--- src/rtl/tiny_risc_pkg.sv ---
// Shared definitions for the tiny RISC memory subsystem: arbiter FSM states,
// default bus widths and the grant-owner encoding.
package tiny_risc_pkg;

    localparam int ADDR_W_DEF = 6;
    localparam int DATA_W_DEF = 8;

    typedef enum logic [1:0] {
        ST_IDLE   = 2'd0,
        ST_ACCESS = 2'd1,
        ST_DONE   = 2'd2
    } arb_state_t;

    typedef enum logic {
        GNT_CPU = 1'b0,
        GNT_LDR = 1'b1
    } grant_t;

endpackage

--- src/rtl/rr_arb2.sv ---
// Two-requester round-robin grant: on a tie the port that did not win last
// time is chosen; a lone request always wins.
module rr_arb2
    import tiny_risc_pkg::*;
(
    input  logic   cpu_req,
    input  logic   ldr_req,
    input  grant_t last_grant,
    output logic   gnt_cpu,
    output logic   gnt_ldr,
    output grant_t winner
);

    always_comb begin
        gnt_cpu = cpu_req && (!ldr_req || (last_grant == GNT_LDR));
        gnt_ldr = ldr_req && !gnt_cpu;
        winner  = gnt_ldr ? GNT_LDR : GNT_CPU;
    end

endmodule

--- src/rtl/mem_arbiter.sv ---
// Arbitrates a single-port memory between the CPU and the program loader,
// running one access at a time through IDLE -> ACCESS -> DONE.
module mem_arbiter
    import tiny_risc_pkg::*;
#(
    parameter int ADDR_W      = ADDR_W_DEF,
    parameter int DATA_W      = DATA_W_DEF,
    parameter int WAIT_CYCLES = 2
) (
    input  logic              clk,
    input  logic              reset,
    input  logic              cpu_req,
    input  logic              cpu_we,
    input  logic [ADDR_W-1:0] cpu_addr,
    input  logic [DATA_W-1:0] cpu_wdata,
    input  logic              ldr_req,
    input  logic              ldr_we,
    input  logic [ADDR_W-1:0] ldr_addr,
    input  logic [DATA_W-1:0] ldr_wdata,
    output logic              cpu_ack,
    output logic              ldr_ack,
    output logic [DATA_W-1:0] rdata,
    output logic              mem_rd,
    output logic              mem_wr,
    output logic [ADDR_W-1:0] mem_addr,
    output logic [DATA_W-1:0] mem_wdata,
    input  logic [DATA_W-1:0] mem_rdata,
    output logic              busy,
    output logic              gnt_cpu,
    output logic              gnt_ldr
);

    localparam logic [2:0] LAST_CNT = 3'(WAIT_CYCLES);

    arb_state_t        state;
    grant_t            last_grant;
    grant_t            cur_gnt;
    logic [2:0]        cnt;
    logic              lat_we;

    logic              arb_cpu;
    logic              arb_ldr;
    grant_t            arb_winner;
    logic              sel_we;
    logic [ADDR_W-1:0] sel_addr;
    logic [DATA_W-1:0] sel_wdata;

    rr_arb2 u_rr_arb2 (
        .cpu_req    (cpu_req),
        .ldr_req    (ldr_req),
        .last_grant (last_grant),
        .gnt_cpu    (arb_cpu),
        .gnt_ldr    (arb_ldr),
        .winner     (arb_winner)
    );

    always_comb begin
        sel_we    = arb_ldr ? ldr_we    : cpu_we;
        sel_addr  = arb_ldr ? ldr_addr  : cpu_addr;
        sel_wdata = arb_ldr ? ldr_wdata : cpu_wdata;
    end

    // mem_addr/mem_wdata double as the request latches, so later changes on
    // the requester's inputs cannot reach the access in progress.
    always_ff @(posedge clk) begin
        if (!reset) begin
            state      <= ST_IDLE;
            cnt        <= 3'd0;
            lat_we     <= 1'b0;
            cur_gnt    <= GNT_CPU;
            last_grant <= GNT_LDR;
            cpu_ack    <= 1'b0;
            ldr_ack    <= 1'b0;
            rdata      <= '0;
            mem_rd     <= 1'b0;
            mem_wr     <= 1'b0;
            mem_addr   <= '0;
            mem_wdata  <= '0;
            busy       <= 1'b0;
            gnt_cpu    <= 1'b0;
            gnt_ldr    <= 1'b0;
        end else begin
            cpu_ack <= 1'b0;
            ldr_ack <= 1'b0;
            case (state)
                ST_IDLE: begin
                    if (arb_cpu || arb_ldr) begin
                        state     <= ST_ACCESS;
                        cnt       <= 3'd0;
                        cur_gnt   <= arb_winner;
                        gnt_cpu   <= arb_cpu;
                        gnt_ldr   <= arb_ldr;
                        busy      <= 1'b1;
                        lat_we    <= sel_we;
                        mem_addr  <= sel_addr;
                        mem_wdata <= sel_wdata;
                        mem_rd    <= !sel_we;
                        mem_wr    <= sel_we;
                    end
                end
                ST_ACCESS: begin
                    cnt <= cnt + 3'd1;
                    if (cnt == LAST_CNT) begin
                        state   <= ST_DONE;
                        mem_rd  <= 1'b0;
                        mem_wr  <= 1'b0;
                        cpu_ack <= (cur_gnt == GNT_CPU);
                        ldr_ack <= (cur_gnt == GNT_LDR);
                        if (!lat_we) begin
                            rdata <= mem_rdata;
                        end
                    end
                end
                ST_DONE: begin
                    state      <= ST_IDLE;
                    cnt        <= 3'd0;
                    last_grant <= cur_gnt;
                    busy       <= 1'b0;
                    gnt_cpu    <= 1'b0;
                    gnt_ldr    <= 1'b0;
                end
                default: begin
                    state <= ST_IDLE;
                end
            endcase
        end
    end

endmodule
--- config.mk ---
export PLATFORM = asap7
export DESIGN_NAME = mem_arbiter
export DESIGN_NICKNAME = d
export VERILOG_FILES = /design/src/rtl/tiny_risc_pkg.sv /design/src/rtl/rr_arb2.sv /design/src/rtl/mem_arbiter.sv
export SDC_FILE = /design/constraint.sdc
export NUM_CORES = 1
export LEC_CHECK = 0
export BUFFER_PORTS_ARGS = -buffer_cell BUFx4_ASAP7_75t_R
export CAP_MARGIN = 20
export CELL_PAD_IN_SITES_DETAIL_PLACEMENT = 1
export CELL_PAD_IN_SITES_GLOBAL_PLACEMENT = 2
export CORE_ASPECT_RATIO = 1.2
export CORE_MARGIN = 1
export CORE_UTILIZATION = 33
export CORNER = TC
export DETAILED_ROUTE_END_ITERATION = 10
export GPL_ROUTABILITY_DRIVEN = 1
export PLACE_DENSITY_LB_ADDON = 0.3
export RECOVER_POWER = 100
export SYNTH_ARGS = -nofsm -noshare
export SYNTH_HDL_FRONTEND = slang
export SYNTH_SLANG_ARGS = --single-unit
--- constraint.sdc ---
# times in ps, capacitances in fF
create_clock -name clk -period 400 [get_ports clk]
set_input_delay 60 -clock clk [delete_from_list [all_inputs] [get_ports clk]]
set_output_delay 60 -clock clk [all_outputs]
set_load 5 [all_outputs]
--- asap7_excerpts/config.mk ---
# Some lines of asap7/config.mk
# The design's config.mk overrides what is set with ?=.
export DONT_USE_CELLS          = *x1p*_ASAP7* *xp*_ASAP7*
export DONT_USE_CELLS          += SDF* ICG*
export MIN_ROUTING_LAYER       ?= M2
export MIN_CLK_ROUTING_LAYER   ?= M4
export MAX_ROUTING_LAYER       ?= M7
--- asap7_excerpts/tech.lef ---
# Some lines of asap7/lef/asap7_tech_1x_201209.lef
LAYER M1
  TYPE ROUTING ;
  DIRECTION VERTICAL ;
  PITCH 0.036 ;
  WIDTH 0.018 ;
END M1
LAYER M2
  TYPE ROUTING ;
  DIRECTION HORIZONTAL ;
  WIDTH 0.018 ;
  PITCH 0.045 0.036 ;
END M2
LAYER M3
  TYPE ROUTING ;
  DIRECTION VERTICAL ;
  PITCH 0.036 ;
  WIDTH 0.018 ;
END M3
LAYER M4
  TYPE ROUTING ;
  DIRECTION HORIZONTAL ;
  PITCH 0.048 ;
  WIDTH 0.024 ;
END M4
LAYER M5
  TYPE ROUTING ;
  DIRECTION VERTICAL ;
  PITCH 0.048 ;
  WIDTH 0.024 ;
END M5
LAYER M6
  TYPE ROUTING ;
  DIRECTION HORIZONTAL ;
  PITCH 0.064 ;
  WIDTH 0.032 ;
END M6
LAYER M7
  TYPE ROUTING ;
  DIRECTION VERTICAL ;
  PITCH 0.064 ;
  WIDTH 0.032 ;
  TYPE ROUTING ;
  DIRECTION VERTICAL ;
END M7
# Some lines of asap7/lef/asap7sc7p5t_28_R_1x_220121a.lef
SITE asap7sc7p5t
  CLASS CORE ;
  SIZE 0.054 BY 0.270 ;
END asap7sc7p5t
--- asap7_excerpts/setRC.tcl ---
# Some lines of asap7/setRC.tcl
# Resistance in kohm and capacitance in fF, per um of wire. Final timing uses extracted values instead.
set_layer_rc -layer M2 -resistance 4.62311E-02 -capacitance 1.84542E-01
set_layer_rc -layer M3 -resistance 3.63251E-02 -capacitance 1.53955E-01
set_layer_rc -layer M4 -resistance 2.03083E-02 -capacitance 1.89434E-01
set_layer_rc -layer M5 -resistance 1.93005E-02 -capacitance 1.71593E-01
set_layer_rc -layer M6 -resistance 1.18619E-02 -capacitance 1.76146E-01
set_layer_rc -layer M7 -resistance 1.25311E-02 -capacitance 1.47030E-01
set_wire_rc -signal -resistance 3.23151E-02 -capacitance 1.73323E-01
set_wire_rc -clock -resistance 5.13971E-02 -capacitance 1.44549E-01
--- asap7_excerpts/cells.lib ---
/* An excerpt, not the whole library; the values are those that the flow read. It holds, for a
   selection of cell families, the type with the most instances after synthesis of run 1. It also
   covers part of the worst setup path after synthesis of run 1. Some of that path's arcs have their
   delay table, with only the index points near the path's slews and loads. Of an arc's conditions,
   only those that set its delay on the path are kept. Further tables are examples, with their first
   few index points only. All files have the units and conditions of the first. Other cells,
   attributes and tables are omitted. */
/* asap7/lib/NLDM/asap7sc7p5t_INVBUF_RVT_TT_nldm_220122.lib.gz */
library (asap7sc7p5t_INVBUF_RVT_TT_nldm_211120) {
  delay_model : table_lookup;
  capacitive_load_unit (1,ff);
  leakage_power_unit : "1pW";
  time_unit : "1ps";
  voltage_unit : "1V";
  input_threshold_pct_fall : 50;
  input_threshold_pct_rise : 50;
  nom_temperature : 25;
  nom_voltage : 0.7;
  output_threshold_pct_fall : 50;
  output_threshold_pct_rise : 50;
  slew_lower_threshold_pct_fall : 10;
  slew_lower_threshold_pct_rise : 10;
  slew_upper_threshold_pct_fall : 90;
  slew_upper_threshold_pct_rise : 90;
  operating_conditions (PVT_0P7V_25C) {
    process : 1;
    temperature : 25;
    voltage : 0.7;
  }
  lu_table_template (delay_template_7x7_x1) {
    variable_1 : input_net_transition;
    variable_2 : total_output_net_capacitance;
  }
  cell (BUFx12f_ASAP7_75t_R) {
    area : 0.26244;
    pin (Y) {
      direction : output;
      function : "A";
      timing () {
        related_pin : "A";
        timing_sense : positive_unate;
        timing_type : combinational;
        cell_fall (delay_template_7x7_x1) {
          index_1 ("5, 10, 20");
          index_2 ("5.76, 11.52");
          values ( \
            "16.2531, 18.6136", \
            "18.1214, 20.4883", \
            "21.6225, 23.9807" \
          );
        }
      }
    }
    pin (A) {
      direction : input;
      capacitance : 2.34288;
    }
  }
  cell (BUFx6f_ASAP7_75t_R) {
    area : 0.1458;
    pin (Y) {
      direction : output;
      function : "A";
      timing () {
        related_pin : "A";
        timing_sense : positive_unate;
        timing_type : combinational;
        cell_fall (delay_template_7x7_x1) {
          index_1 ("20, 40");
          index_2 ("5.76, 11.52");
          values ( \
            "23.4789, 27.2467", \
            "29.6023, 33.501" \
          );
        }
      }
    }
    pin (A) {
      direction : input;
      capacitance : 1.20287;
    }
  }
  cell (INVx1_ASAP7_75t_R) {
    area : 0.04374;
    leakage_power () {
      value : 51.1588;
    }
    pin (Y) {
      direction : output;
      function : "!A";
    }
    pin (A) {
      direction : input;
      capacitance : 0.619928;
    }
  }
}
/* asap7/lib/NLDM/asap7sc7p5t_OA_RVT_TT_nldm_211120.lib.gz */
library (asap7sc7p5t_OA_RVT_TT_nldm_211120) {
  lu_table_template (delay_template_7x7_x1) {
    variable_1 : input_net_transition;
    variable_2 : total_output_net_capacitance;
  }
  power_lut_template (power_template_7x7_x1) {
    variable_1 : input_transition_time;
    variable_2 : total_output_net_capacitance;
  }
  cell (OA211x2_ASAP7_75t_R) {
    area : 0.11664;
    pin (Y) {
      direction : output;
      function : "(A1 * B * C) + (A2 * B * C)";
      timing () {
        related_pin : "B";
        timing_sense : positive_unate;
        timing_type : combinational;
        when : "(A1 * !A2 * C)";
        cell_rise (delay_template_7x7_x1) {
          index_1 ("10, 20, 40");
          index_2 ("1.44, 2.88");
          values ( \
            "28.1596, 32.3016", \
            "30.5514, 34.6914", \
            "35.2752, 39.3389" \
          );
        }
      }
    }
    pin (A1) {
      direction : input;
      capacitance : 0.488092;
    }
    pin (A2) {
      direction : input;
      capacitance : 0.516908;
    }
    pin (B) {
      direction : input;
      capacitance : 0.393812;
    }
    pin (C) {
      direction : input;
      capacitance : 0.404454;
    }
  }
  cell (OA21x2_ASAP7_75t_R) {
    area : 0.10206;
    leakage_power () {
      value : 177.822;
    }
    pin (Y) {
      direction : output;
      function : "(A1 * B) + (A2 * B)";
      internal_power () {
        related_pin : "B";
        when : "(!A1 * A2)";
        rise_power (power_template_7x7_x1) {
          index_1 ("5, 10");
          index_2 ("1.44, 2.88");
          values ( \
            "0.171632, 0.179926", \
            "0.167973, 0.176017" \
          );
        }
      }
    }
    pin (A1) {
      direction : input;
      capacitance : 0.554684;
    }
    pin (A2) {
      direction : input;
      capacitance : 0.584891;
    }
    pin (B) {
      direction : input;
      capacitance : 0.572654;
    }
  }
}
/* asap7/lib/NLDM/asap7sc7p5t_SEQ_RVT_TT_nldm_220123.lib */
library (asap7sc7p5t_SEQ_RVT_TT_nldm_220123) {
  lu_table_template (delay_template_7x7) {
    variable_1 : input_net_transition;
    variable_2 : total_output_net_capacitance;
  }
  power_lut_template (passive_power_template_7x1) {
    variable_1 : input_transition_time;
  }
  cell (DFFHQNx1_ASAP7_75t_R) {
    area : 0.2916;
    leakage_power () {
      value : 229.737;
    }
    pin (QN) {
      direction : output;
      function : "IQN";
      timing () {
        related_pin : "CLK";
        timing_sense : non_unate;
        timing_type : rising_edge;
        cell_rise (delay_template_7x7) {
          index_1 ("5, 10");
          index_2 ("2.88, 5.76");
          values ( \
            "59.6949, 73.0025", \
            "61.4278, 74.7336" \
          );
        }
      }
    }
    pin (CLK) {
      direction : input;
      capacitance : 0.474736;
      internal_power () {
        when : "(!D * !QN)";
        fall_power (passive_power_template_7x1) {
          index_1 ("5, 10");
          values ( \
            "0.573837, 0.570405" \
          );
        }
      }
    }
    pin (D) {
      direction : input;
      capacitance : 0.558822;
    }
    ff (IQN,IQNN) {
      clocked_on : "CLK";
      next_state : "!D";
    }
  }
}
/* asap7/lib/NLDM/asap7sc7p5t_SIMPLE_RVT_TT_nldm_211120.lib.gz */
library (asap7sc7p5t_SIMPLE_RVT_TT_nldm_211120) {
  lu_table_template (delay_template_7x7_x1) {
    variable_1 : input_net_transition;
    variable_2 : total_output_net_capacitance;
  }
  cell (NAND2x1_ASAP7_75t_R) {
    area : 0.08748;
    pin (Y) {
      direction : output;
      function : "(!A) + (!B)";
      timing () {
        related_pin : "B";
        timing_sense : negative_unate;
        timing_type : combinational;
        cell_rise (delay_template_7x7_x1) {
          index_1 ("5, 10");
          index_2 ("0.72, 1.44, 2.88");
          values ( \
            "8.419, 11.4826, 17.3441", \
            "10.162, 13.1686, 19.0423" \
          );
        }
        cell_fall (delay_template_7x7_x1) {
          index_1 ("40, 80");
          index_2 ("0.72, 1.44, 2.88");
          values ( \
            "12.9037, 16.8992, 23.1671", \
            "15.9811, 21.3879, 30.0204" \
          );
        }
      }
    }
    pin (A) {
      direction : input;
      capacitance : 0.990183;
    }
    pin (B) {
      direction : input;
      capacitance : 0.990331;
    }
  }
  cell (OR5x1_ASAP7_75t_R) {
    area : 0.11664;
    pin (Y) {
      direction : output;
      function : "(A) + (B) + (C) + (D) + (E)";
      timing () {
        related_pin : "E";
        timing_sense : positive_unate;
        timing_type : combinational;
        cell_fall (delay_template_7x7_x1) {
          index_1 ("5, 10, 20");
          index_2 ("0.72, 1.44");
          values ( \
            "45.4282, 49.9858", \
            "46.5301, 51.051", \
            "48.4148, 52.9409" \
          );
        }
      }
    }
    pin (A) {
      direction : input;
      capacitance : 0.516661;
    }
    pin (B) {
      direction : input;
      capacitance : 0.469667;
    }
    pin (C) {
      direction : input;
      capacitance : 0.468006;
    }
    pin (D) {
      direction : input;
      capacitance : 0.468636;
    }
    pin (E) {
      direction : input;
      capacitance : 0.505944;
    }
  }
}
# Yosys cells after proc, flatten, opt, wreduce, memory -nomap -nowiden

Index checks and enable logic that the tools add are counted.
W data, S select, Z words.

Bits in registers: 37
Output and inout bits: 29
Logic and storage cells: 61
Bits of input ports: 42

Reductions and logical operators: 18
Bitwise logic cells: 2
Equal/unequal tests: 5
Muxes and demuxes: 20
Add/sub/neg operators: 1

Operator list:

| cell                  | number |
|---|---|
| $pmux W1 S2           | 5 |
| $pmux W3 S3           | 1 |
| $reduce_and A3 Y1     | 3 |
| $mux W1               | 8 |
| $mux W8               | 1 |
| $reduce_and A2 Y1     | 4 |
| $mux W6               | 1 |
| $mux W2               | 2 |
| $ne A2 B2 Y1 const B  | 2 |
| $pmux W2 S2           | 1 |
| $reduce_bool A2 Y1    | 2 |
| $add A3 B1 Y3 const B | 1 |
| $eq A3 B2 Y1 const B  | 1 |
| $logic_not A1 Y1      | 3 |
| $mux W3               | 1 |
| $reduce_bool A3 Y1    | 1 |
| $eq A2 B1 Y1 const B  | 1 |
| $eq A2 B2 Y1 const B  | 1 |
| $logic_and A1 B1 Y1   | 2 |
| $logic_not A2 Y1      | 1 |
| $logic_or A1 B1 Y1    | 2 |
| $not A1 Y1            | 2 |

# Longest topological paths before layout

Gate-level depths: netlist of run 1.

Word-level depth: 9
Gate-level depth with buffers: 6
Gate-level depth less buffers: 4

# Cells and area by module

Synthesis of run 1 repeated with hierarchy kept, for this count alone.

Cell total of the unflattened synthesis: 214
Area, all modules: 25.952 um^2

By module, submodules not included:

| module      | instances | cells an instance | seq. area each (um^2) | area each (um^2) |
|---|---|---|---|---|
| mem_arbiter | 1         | 210               | 10.789                | 25.602 |
| rr_arb2     | 1         | 4                 | 0.000                 | 0.350 |

# Worst setup path after synthesis of run 1

OpenSTA, ideal clock, no wires.

Path kind: reg-to-reg
From: register cnt[0]
To: register rdata[0]
Period minus slack after synthesis: 227.6 ps
Path slack: 172.4 ps
Buffers on the path: 2
Setup time: 20.1 ps
Arrival time: 207.4 ps
Cell stages (with the launch flop): 7
Data required time: 379.9 ps
Cells stage by stage: DFFHQNx1 > NAND2x1 > OR5x1 > BUFx6f > BUFx12f > NAND2x1 > OA211x2

Word-level cells in the longest chain between the ends: 2

Ends and longest elaborated chain:

| item                               | RTL line           | source |
|---|---|---|
| start: declaration                 | mem_arbiter.sv:38  | `logic [2:0] cnt;` |
| start signal: assignment           | mem_arbiter.sv:102 | `cnt <= cnt + 3'd1;` |
| $eq A3 B2 Y1                       | mem_arbiter.sv:103 | `if (cnt == LAST_CNT) begin` |
| $reduce_and A3 Y1 (no source line) | --                 |  |
| end signal: assignment             | mem_arbiter.sv:110 | `rdata <= mem_rdata;` |
| end: declaration                   | mem_arbiter.sv:22  | `output logic [DATA_W-1:0] rdata,` |

No other way between the ends.
A chain may end at the register's enable or synchronous reset.

# Final worst setup path of run 1

From: register state[1]
To: register rdata[1]

Word-level cells in the longest chain between the ends: 2

Ends and longest elaborated chain:

| item                               | RTL line           | source |
|---|---|---|
| start: declaration                 | mem_arbiter.sv:35  | `arb_state_t state;` |
| start signal: assignment           | mem_arbiter.sv:67  | `state <= ST_IDLE;` |
| start signal: assignment           | mem_arbiter.sv:88  | `state <= ST_ACCESS;` |
| start signal: assignment           | mem_arbiter.sv:104 | `state <= ST_DONE;` |
| $eq A2 B1 Y1                       | mem_arbiter.sv:85  | `case (state)` |
| $reduce_and A3 Y1 (no source line) | --                 |  |

No other way between the ends.

# Cells and area after synthesis of run 1, for the excerpt's cell types

Instances and area:

| cell                          | number | area (um^2) |
|---|---|---|
| DFFHQNx1                      | 37     | 10.789 |
| INVx1                         | 37     | 1.618 |
| OA21x2                        | 33     | 3.368 |
| OA211x2                       | 27     | 3.149 |
| NAND2x1                       | 11     | 0.962 |
| BUFx6f                        | 2      | 0.292 |
| BUFx12f                       | 1      | 0.262 |
| OR5x1                         | 1      | 0.117 |
| types not in the excerpt (14) | 64     | 5.861 |
| total                         | 213    | 26.419 |

# Cell delays on the worst setup path before layout of run 1

OpenSTA, ideal clock, no wires.

Path kind: reg-to-reg
Launch clock arrival: 0.0 ps

Arc by arc:

| cell     | timing arc | transitions | input transition (ps) | fanout | load capacitance (fF) | cell delay (ps) | arrival at the output (ps) |
|---|---|---|---|---|---|---|---|
| DFFHQNx1 | CLK->QN    | rise->rise  | 0.0                   | 6      | 3.65                  | 61.5            | 61.5 |
| NAND2x1  | B->Y       | rise->fall  | 43.5                  | 2      | 1.02                  | 14.9            | 76.4 |
| OR5x1    | E->Y       | fall->fall  | 17.5                  | 1      | 1.20                  | 51.0            | 127.4 |
| BUFx6f   | A->Y       | fall->fall  | 20.0                  | 7      | 8.28                  | 25.1            | 152.6 |
| BUFx12f  | A->Y       | fall->fall  | 14.2                  | 10     | 6.12                  | 19.7            | 172.3 |
| NAND2x1  | B->Y       | fall->rise  | 8.8                   | 1      | 0.39                  | 8.4             | 180.7 |
| OA211x2  | B->Y       | rise->rise  | 14.8                  | 1      | 0.56                  | 26.8            | 207.4 |

Arrival time: 207.4 ps
Data required time: 379.9 ps
Path slack: 172.4 ps

==> results.sh, run 1 <==
export IMPL_finalWorstPathRequiredPeriod_ps=294
export IMPL_avgViaCountPerCell=6.07
export IMPL_floorplan_die_area_um2=120
export IMPL_tritoncts="built"
export IMPL_clk_insertion_delay_late_ps=54
export IMPL_htree_num_levels=2
export IMPL_fillCellCount=546
export IMPL_worst_hold_slack_ps=38.6
export IMPL_critical_path_peak_fanout=16
export IMPL_synth_seq_cells=37
export IMPL_postRouteWirelength_um=618
export IMPL_vias_in_the_first_global_route=2056
export IMPL_worst_pin_slew_ps=131
export IMPL_clockRootBuffer="BUFx2_ASAP7_75t_R"
export IMPL_number_of_placed_i_o_pins=71
export IMPL_drive_above_1_share=0.531
export IMPL_gp_routability_congestion=0.489
export IMPL_ys_types=22
export IMPL_grt_usage=0.0638
export IMPL_slowest_delay_ps=97
export IMPL_yosysWarningCount=1
export IMPL_setup_worst_path_start_class="register"
export IMPL_cts_buffers=5
export IMPL_postLayoutSetupSlackWorst_ps=106
export IMPL_outcome="finished clean"
export IMPL_total_nets_after_synthesis=255
export IMPL_grt_remaining_overflow=0
export IMPL_ant_nets=0
export IMPL_finish_net_count=318
export IMPL_final_max_slew_viol_count=0
export IMPL_iteration_0_drc_markers=22
export IMPL_netlist_instances=213
export IMPL_clock_tree_buffer_depth=2
export IMPL_complex_gate_fraction_of_the_synthesized_area=0.344
export IMPL_placedInstanceArea_um2=34.3
export IMPL_combinational_family_with_the_most_area_after_synthesis="compound AO/OA/AOI/OAI gates"
export IMPL_multi_input_comb_area_um2=12.4
export IMPL_crit_path_top_delay_cell="OR5x1_ASAP7_75t_R"
export IMPL_placement_rows=36
export IMPL_routed_wl_per_cell_um=1.77
export IMPL_fin_crit_sh=0.734
export IMPL_worstPathArrival_ps=336
export IMPL_fp_dieH_um=11.8
export IMPL_hp_class="input pin to register"
export IMPL_post_synth_fa_ha_maj_area_fraction=0
export IMPL_route_vias_total=2118
export IMPL_post_synth_and_or_nand_nor_area_fraction=0.129
export IMPL_layout_core_utilization=0.451
export IMPL_data_required_time_of_the_worst_path_ps=442
export IMPL_critical_path_top_delay_family="simple AND/OR/NAND/NOR gates"
export IMPL_critical_path_endpoint_type="register"
export IMPL_start_util=0.336
export IMPL_max_clock_freq_ghz=3.41
export IMPL_num_antenna_cells=0
export IMPL_dp_cells=341
export IMPL_syn2layout_area_growth_pct=34.3
export IMPL_average_cell_area_after_synthesis_um2=0.124
export IMPL_report_final_setup_viol=0
export IMPL_die_width_um=10.2
export IMPL_floorplan_core_area_um2=78.7
export IMPL_power_density_nw_per_um2=8250
export IMPL_setup_cp_type="register to register"
export IMPL_drc_violations_left=0
export IMPL_power_static_leakage_nw=33.9
export IMPL_dp_slack_ps=109
export IMPL_cap_violations=0
export IMPL_numPortBuffers=70
export IMPL_total_power_of_the_final_layout_uw=293
export IMPL_slew_headroom=0.589
export IMPL_rsz0062_at_grt="no"
export IMPL_power_ir_vdd_worst_mv=2.83
export IMPL_grt_pass1_wl_um=960
export IMPL_clkSinkCount=37
export IMPL_clock_input_transition_at_the_sequential_cells_of_the_worst_setup_and_hold_paths_ps=37
export IMPL_synthXorXnorAreaFrac=0
export IMPL_grt_start_max_net_pins=36
export IMPL_cts_hold_repair_buffers=0
export IMPL_post_cts_resize_count=0
export IMPL_drt_pass1_iterations=3
export IMPL_final_setup_skew_ps=4.61
export IMPL_dpl_hpwl_um=444
export IMPL_critPathBufInv=1
export IMPL_synth_area_um2=26.4
export IMPL_synth_sequential_area_ratio=0.408
export IMPL_crit_path_cells="INVx1 -> OR5x1 -> NAND2x1 -> OA211x2"
export IMPL_layoutNonFillerInstCount=349
export IMPL_setup_tns_ps=0
export IMPL_finalHoldViolCount=0
export IMPL_final_design_area_no_fill_um2=35.5
export IMPL_area_sequential_um2=10.8
export IMPL_cts_setup_buffers=0
final cells by class:
type | count | share of cell area
Multi-Input combinational cell | 123 | 0.351
Sequential cell | 37 | 0.304
Timing Repair Buffer | 72 | 0.206
Tap cell | 72 | 0.0592
Inverter | 37 | 0.0456
Clock buffer | 8 | 0.0341
metal layers:
layer  wire length, µm  vias to the layer above  global-route usage
M4                  51                       50              0.0204
M2                 247                     1119               0.139
M5                  43                        0              0.0329
M6                   0                        0                   0
M1                   -                      847                   -
M7                   0                        -                   0
M3                 276                      102               0.122
synth_stat cells:
| cell type | count | area share |
|---|---|---|
| DFFHQNx1_ASAP7_75t_R | 37 | 0.41 |
| INVx1_ASAP7_75t_R | 37 | 0.061 |
| OA21x2_ASAP7_75t_R | 33 | 0.13 |
| OA211x2_ASAP7_75t_R | 27 | 0.12 |
| AO21x1_ASAP7_75t_R | 21 | 0.070 |
| BUFx2_ASAP7_75t_R | 12 | 0.033 |
| NAND2x1_ASAP7_75t_R | 11 | 0.036 |
| AND3x1_ASAP7_75t_R | 7 | 0.023 |
| AND2x2_ASAP7_75t_R | 5 | 0.017 |
| OAI21x1_ASAP7_75t_R | 4 | 0.018 |
| OR3x1_ASAP7_75t_R | 4 | 0.013 |
| NOR2x1_ASAP7_75t_R | 3 | 0.0099 |
| BUFx6f_ASAP7_75t_R | 2 | 0.011 |
| NOR3x1_ASAP7_75t_R | 2 | 0.012 |
| AND2x4_ASAP7_75t_R | 1 | 0.0055 |
| AND5x1_ASAP7_75t_R | 1 | 0.0044 |
| AO32x1_ASAP7_75t_R | 1 | 0.0044 |
| AOI22x1_ASAP7_75t_R | 1 | 0.0055 |
| BUFx12f_ASAP7_75t_R | 1 | 0.0099 |
| BUFx3_ASAP7_75t_R | 1 | 0.0033 |
| OR2x2_ASAP7_75t_R | 1 | 0.0033 |
| OR5x1_ASAP7_75t_R | 1 | 0.0044 |
power breakdown:
group	internal (mW)	switching, mW	total, mW
clock	0.0583	0.0379	0.0962
combinational	0.0390	0.0348	0.0738
sequential	0.119	0.00392	0.123
total	0.216	0.0766	0.293
worst paths after layout:
path,cells past startpoint,slack (ps),endpoint,start
min reg2reg,1,52,cpu_ack,cur_gnt
min,2,39,rdata[3],mem_rdata[3]
max,4,106,rdata[1],state[1]
max reg2reg,4,106,rdata[1],state[1]
worst reg2reg max path: cells and delay by family (launching register included):
family / cells / stage delay (ps)
compound gates: 1 / 30
buf+inv: 1 / 33
flops: 1 / 92
simple gates: 2 / 127
layout by cell type (no fill, tap or decap):
cell type and n:
BUFx4_ASAP7_75t_R 70, INVx1_ASAP7_75t_R 37, DFFHQNx1_ASAP7_75t_R 37, OA21x2_ASAP7_75t_R 33, OA211x2_ASAP7_75t_R 27, AO21x1_ASAP7_75t_R 21
NAND2x1_ASAP7_75t_R 11, AND3x1_ASAP7_75t_R 7, AND2x2_ASAP7_75t_R 6, BUFx2_ASAP7_75t_R 5, OAI21x1_ASAP7_75t_R 4, OR3x1_ASAP7_75t_R 4
NOR2x1_ASAP7_75t_R 3, NOR3x1_ASAP7_75t_R 2, BUFx10_ASAP7_75t_R 2, BUFx3_ASAP7_75t_R 2, OR2x2_ASAP7_75t_R 1, OR5x1_ASAP7_75t_R 1
AND5x1_ASAP7_75t_R 1, AO32x1_ASAP7_75t_R 1, AOI22x1_ASAP7_75t_R 1, BUFx24_ASAP7_75t_R 1
kinds of logic after synthesis:
logic type,after synthesis
simple gates,36
flops,37
buf+inv,53
compound gates,87
registers in the layout, summed over array words and instances (netlist names):
signal	flops
mem_wdata	8
rdata	8
mem_addr	6
cnt	3
state	2
busy	1
cpu_ack	1
cur_gnt	1
gnt_cpu	1
gnt_ldr	1
last_grant	1
lat_we	1
ldr_ack	1
mem_rd	1
mem_wr	1
Power figures use the tool's default switching activity.
==> run 2, diff against run 1 <==
--- a/config.mk
+++ b/config.mk
@@ -11,7 +11,7 @@
 export CELL_PAD_IN_SITES_GLOBAL_PLACEMENT = 2
 export CORE_ASPECT_RATIO = 1.2
 export CORE_MARGIN = 1
-export CORE_UTILIZATION = 33
+export CORE_UTILIZATION = 28
 export CORNER = TC
 export DETAILED_ROUTE_END_ITERATION = 10
 export GPL_ROUTABILITY_DRIVEN = 1
==> constraint.sdc (replaced) <==
# times in ps, capacitances in fF
create_clock -name clk -period 247 [get_ports clk]
set_input_delay 37.05 -clock clk [delete_from_list [all_inputs] [get_ports clk]]
set_output_delay 37.05 -clock clk [all_outputs]
set_load 5 [all_outputs]
==> run 2 against run 1 <==
  * Sequential share of layout area down 0.66 points
  * Global-route usage fell by 0.44 points
  * Maximum frequency increased by 30%
  * Highest routed layer unchanged
  * Largest power group unchanged
  * Cell count up 4.9%
  * Register-to-register slack worse by 85 ps
  * Critical path depth grew 1
  * Wire length up 2.6%
  * Clock skew rose by 0.086 ps
  * Die area grew 14%
  * Worst hold slack got worse by 23 ps
  * First-iteration DRC count increased to 2.5 times the previous value
  * Clock power rose by 14%
==> results.sh, run 2 (same netlist as run 1, synthesis figures left out) <==
export IMPL_setup_worst_path_start_class="register"
export IMPL_gp_routability_congestion=0.498
export IMPL_avgViaCountPerCell=5.84
export IMPL_fillCellCount=600
export IMPL_worst_pin_slew_ps=72.8
export IMPL_drive_above_1_share=0.549
export IMPL_post_cts_resize_count=0
export IMPL_final_cell_mix="BUFx4_ASAP7_75t_R, INVx1_ASAP7_75t_R, DFFHQNx1_ASAP7_75t_R"
export IMPL_outcome="finished clean"
export IMPL_clkSinkCount=37
export IMPL_routed_wl_m3_um=298
export IMPL_postRouteWirelength_um=634
export IMPL_grt_m4_usage=0.0179
export IMPL_num_antenna_cells=0
export IMPL_final_setup_skew_ps=4.69
export IMPL_routed_wl_per_cell_um=1.73
export IMPL_htree_num_levels=2
export IMPL_number_of_placed_i_o_pins=71
export IMPL_drt_pass1_iterations=3
export IMPL_cap_violations=0
export IMPL_worstPathArrival_ps=269
export IMPL_clockRootBuffer="BUFx2_ASAP7_75t_R"
export IMPL_grt_busiest_layer="M2"
export IMPL_drc_violations_left=0
export IMPL_power_ir_vdd_worst_mv=2.93
export IMPL_layout_core_utilization=0.391
export IMPL_iteration_0_drc_markers=56
export IMPL_worstHoldPathCells=2
export IMPL_placement_rows=39
export IMPL_power_density_nw_per_um2=11900
export IMPL_route_vias_total=2139
export IMPL_fp_dieH_um=12.6
export IMPL_final_max_slew_viol_count=0
export IMPL_vias_in_the_first_global_route=2246
export IMPL_final_design_area_no_fill_um2=36.3
export IMPL_fin_crit_sh=0.914
export IMPL_layout_top_registers="mem_wdata: 8 flops, rdata: 8 flops, mem_addr: 6 flops"
export IMPL_report_final_setup_viol=0
export IMPL_floorplan_core_area_um2=92.7
export IMPL_worst_r2r_path_depth=5
export IMPL_setup_tns_ps=0
export IMPL_setup_cp_type="register to register"
export IMPL_cts_hold_repair_buffers=0
export IMPL_layout_cells_most_common="BUFx4_ASAP7_75t_R"
export IMPL_placedInstanceArea_um2=35.5
export IMPL_m2Wirelength_um=258
export IMPL_ant_nets=0
export IMPL_clock_input_transition_at_the_sequential_cells_of_the_worst_setup_and_hold_paths_ps=38
export IMPL_finish_net_count=329
export IMPL_m3_usage=0.118
export IMPL_slew_headroom=0.773
export IMPL_power_static_leakage_nw=35.0
export IMPL_grt_pass1_wl_mm=1.05
export IMPL_cts_setup_buffers=0
export IMPL_grt_remaining_overflow=0
export IMPL_data_required_time_of_the_worst_path_ps=290
export IMPL_m4_wirelength_from_detailed_routing_um=35
export IMPL_die_width_um=10.9
export IMPL_max_clock_freq_ghz=4.43
export IMPL_syn2layout_area_growth_pct=37.3
export IMPL_cts_buffers=5
export IMPL_start_util=0.285
export IMPL_clock_tree_buffer_depth=2
export IMPL_finalWorstPathRequiredPeriod_ps=226
export IMPL_tritoncts="built"
export IMPL_critical_path_peak_fanout=16
export IMPL_grt_start_max_net_pins=36
export IMPL_hp_class="input pin to register"
export IMPL_floorplan_die_area_um2=137
export IMPL_dpl_hpwl_um=483
export IMPL_numPortBuffers=70
export IMPL_critical_path_endpoint_type="register"
export IMPL_finalHoldViolCount=0
export IMPL_grt_usage=0.0594
export IMPL_rsz0062_at_grt="no"
export IMPL_clk_insertion_delay_late_ps=53
export IMPL_grt_util_m2=0.125
-- run 2: changes by cell type in the layout (fill, tap and decap cells not counted) --
cell                previous run  this run
BUFx10_ASAP7_75t_R             2         1
INVx5_ASAP7_75t_R              0         1
AND2x2_ASAP7_75t_R             6         5
BUFx6f_ASAP7_75t_R             0         1
BUFx24_ASAP7_75t_R             1         0
AND2x4_ASAP7_75t_R             0         1
BUFx4f_ASAP7_75t_R             0         1
BUFx3_ASAP7_75t_R              2         9
BUFx2_ASAP7_75t_R              5         8
-- run 2: routing by layer --
layer  up-vias  share of wire
M4          45          0.055
M3         101           0.47
M1         869              -
M5           0          0.065
M2        1124           0.41
M7           -              0
M6           0              0
-- run 2: final cells by class --
class | instances | area [µm²] | share of cell area
Clock inverter | 1 | 0.102 | 0.00281
Tap cell | 78 | 2.27 | 0.0627
Timing Repair Buffer | 83 | 8.30 | 0.229
Multi-Input combinational cell | 123 | 12.5 | 0.345
Sequential cell | 37 | 10.8 | 0.298
Clock buffer | 7 | 0.685 | 0.0189
Inverter | 37 | 1.62 | 0.0446
-- run 2: per-stage QoR --
stage	instances	hold WS, ps	setup WS, ps	power, mW
CTS	366	13.8	20.1	0.438
global route	366	9.75	11.8	0.449
floorplan	213	53.0	19.4	0.289
finish	366	15.6	21.3	0.433
detailed placement	358	54.4	22.9	0.333
global placement	358	55.8	25.2	0.332
-- run 2: worst paths after layout --
kind	startpoint	end	slack (ps)
worst max-delay path	cnt[2]	rdata[5]	21
worst min-delay path	mem_rdata[5]	rdata[5]	16
worst max register to register	cnt[2]	rdata[5]	21
worst min register to register	cur_gnt	cpu_ack	52
-- run 2: power by group --
| group | switching [mW] | internal, mW |
|---|---|---|
| Combinational | 0.0585 | 0.0669 |
| Clock | 0.0626 | 0.0475 |
| Sequential | 0.00507 | 0.193 |
| Total | 0.126 | 0.307 |
-- run 2: critical path, stage by stage, from the launching register on --
cell	delay (ps)
DFFHQNx1_ASAP7_75t_R	72
NAND2x1_ASAP7_75t_R	15
OR5x1_ASAP7_75t_R	47
BUFx3_ASAP7_75t_R	34
NAND2x1_ASAP7_75t_R	17
OA211x2_ASAP7_75t_R	27
==> run 3, diff against run 2 <==
--- a/config.mk
+++ b/config.mk
@@ -11,7 +11,7 @@
 export CELL_PAD_IN_SITES_GLOBAL_PLACEMENT = 2
 export CORE_ASPECT_RATIO = 1.2
 export CORE_MARGIN = 1
-export CORE_UTILIZATION = 28
+export CORE_UTILIZATION = 33
 export CORNER = TC
 export DETAILED_ROUTE_END_ITERATION = 10
 export GPL_ROUTABILITY_DRIVEN = 1
==> constraint.sdc (replaced) <==
# times in ps, capacitances in fF
create_clock -name clk -period 260 [get_ports clk]
set_input_delay 39 -clock clk [delete_from_list [all_inputs] [get_ports clk]]
set_output_delay 39 -clock clk [all_outputs]
set_load 5 [all_outputs]
==> run 3 against run 2 <==
  * First-iteration DRC count is 32% lower
  * Maximum frequency is 4.8% lower
  * Critical endpoint is now rdata[1]
  * Critical path depth unchanged
  * Critical path type unchanged
  * Utilization is 6.5 points higher
  * Largest cell class unchanged
  * Clock-buffer cell count did not move
==> results.sh, run 3 (same netlist as run 1, synthesis figures left out) <==
export IMPL_outcome="finished clean"
export IMPL_rsz0062_at_grt="no"
export IMPL_worst_pin_slew_ps=69.8
export IMPL_slowest_delay_ps=73
export IMPL_power_ir_vdd_worst_mv=3.77
export IMPL_start_util=0.336
export IMPL_critical_path_endpoint_type="register"
export IMPL_avgViaCountPerCell=6.03
export IMPL_rr_endpoint="rdata[1]"
export IMPL_hold_path_startpoint="mem_rdata[2]"
export IMPL_drt_pass1_iterations=2
export IMPL_worstPathArrival_ps=279
export IMPL_numPortBuffers=70
export IMPL_floorplan_core_area_um2=78.7
export IMPL_final_design_area_no_fill_um2=35.9
export IMPL_finalHoldViolCount=0
export IMPL_layout_cells_most_common="BUFx4_ASAP7_75t_R"
export IMPL_final_max_slew_viol_count=0
export IMPL_grt_pass1_wl_um=976
export IMPL_cts_hold_repair_buffers=0
export IMPL_dp_slack_ps=35.5
export IMPL_report_final_setup_viol=0
export IMPL_setup_slack_on_the_worst_flop_to_flop_path_ps=23
export IMPL_finish_net_count=326
export IMPL_max_clock_freq_ghz=4.22
export IMPL_worstHoldEndpoint="rdata[2]"
export IMPL_critical_path_peak_fanout=16
export IMPL_dpl_hpwl_um=457
export IMPL_layout_top_registers="mem_wdata: 8 flops, rdata: 8 flops, mem_addr: 6 flops"
export IMPL_clkSinkCount=37
export IMPL_worst_r2r_path_depth=5
export IMPL_die_width_um=10.2
export IMPL_hp_class="input pin to register"
export IMPL_fp_dieH_um=11.8
export IMPL_post_cts_resize_count=0
export IMPL_htree_num_levels=2
export IMPL_slew_headroom=0.782
export IMPL_final_setup_skew_ps=4.57
export IMPL_clk_insertion_delay_late_ps=53
export IMPL_setup_tns_ps=0
export IMPL_placement_rows=36
export IMPL_route_vias_total=2147
export IMPL_grt_remaining_overflow=0
export IMPL_postRouteWirelength_um=616
export IMPL_finalWorstPathRequiredPeriod_ps=237
export IMPL_fillCellCount=534
export IMPL_cap_violations=0
export IMPL_power_density_nw_per_um2=11900
export IMPL_clock_input_transition_at_the_sequential_cells_of_the_worst_setup_and_hold_paths_ps=35
export IMPL_grt_start_max_net_pins=36
export IMPL_drc_violations_left=0
export IMPL_total_power_of_the_final_layout_uw=428
export IMPL_placedInstanceArea_um2=35.0
export IMPL_layout_core_utilization=0.456
export IMPL_setup_worst_path_start_class="register"
export IMPL_critical_path_top_delay_family="simple AND/OR/NAND/NOR gates"
export IMPL_iteration_0_drc_markers=38
export IMPL_critical_path_reg2reg_startpoint="cnt[2]"
export IMPL_routed_wl_per_cell_um=1.73
export IMPL_syn2layout_area_growth_pct=35.9
export IMPL_vias_in_the_first_global_route=2209
export IMPL_layoutNonFillerInstCount=356
export IMPL_clockRootBuffer="BUFx2_ASAP7_75t_R"
export IMPL_num_antenna_cells=0
export IMPL_gp_routability_congestion=0.505
export IMPL_crit_path_top_delay_cell="DFFHQNx1_ASAP7_75t_R"
export IMPL_tritoncts="built"
export IMPL_postLayoutSetupSlackWorst_ps=22.9
export IMPL_drive_above_1_share=0.542
export IMPL_floorplan_die_area_um2=120
export IMPL_cts_buffers=5
export IMPL_critPathBufInv=1
export IMPL_data_required_time_of_the_worst_path_ps=302
export IMPL_power_static_leakage_nw=34.7
export IMPL_grt_usage=0.0652
export IMPL_fin_crit_sh=0.912
export IMPL_ant_nets=0
export IMPL_cts_setup_buffers=0
export IMPL_dp_cells=349
export IMPL_final_cell_mix="BUFx4_ASAP7_75t_R, INVx1_ASAP7_75t_R, DFFHQNx1_ASAP7_75t_R"
export IMPL_setup_cp_type="register to register"
export IMPL_number_of_placed_i_o_pins=71
export IMPL_worstHoldPathCells=2
export IMPL_crit_path_cells="NAND2x1 -> OR5x1 -> BUFx2 -> NAND2x1 -> OA211x2"
export IMPL_crit_top_cell="NAND2x1_ASAP7_75t_R"
export IMPL_worst_hold_slack_ps=19.6
export IMPL_clock_tree_buffer_depth=2
-- run 3: metal layers --
layer	global-route usage	wire length, µm
M2	0.133	236
M3	0.132	287
M4	0.0239	51
M5	0.0304	41
M6	0	0
M7	0	0
-- run 3: worst max-delay path by stage --
stage | from | to | slack [ps] | cells after the start
detailed placement | state[1] | mem_wdata[5] | 35 | 5
floorplan | cnt[0] | rdata[0] | 32 | 6
global route | cnt[2] | rdata[2] | 15 | 5
global placement | state[1] | mem_wdata[3] | 37 | 5
CTS | state[1] | mem_wdata[4] | 33 | 5
finish | cnt[2] | rdata[1] | 23 | 5
-- run 3: where the power goes --
| part | internal, mW | switching (mW) |
|---|---|---|
| clock network | 0.0647 | 0.0576 |
| logic | 0.0624 | 0.0552 |
| registers | 0.183 | 0.00476 |
-- run 3: area by class of cell --
cell class | count | area [µm²] | share of cell area
Tap cell | 72 | 2.10 | 0.0585
Timing Repair Buffer | 80 | 7.98 | 0.222
Clock buffer | 7 | 0.919 | 0.0256
Inverter | 37 | 1.62 | 0.0451
Sequential cell | 37 | 10.8 | 0.301
Multi-Input combinational cell | 123 | 12.5 | 0.348
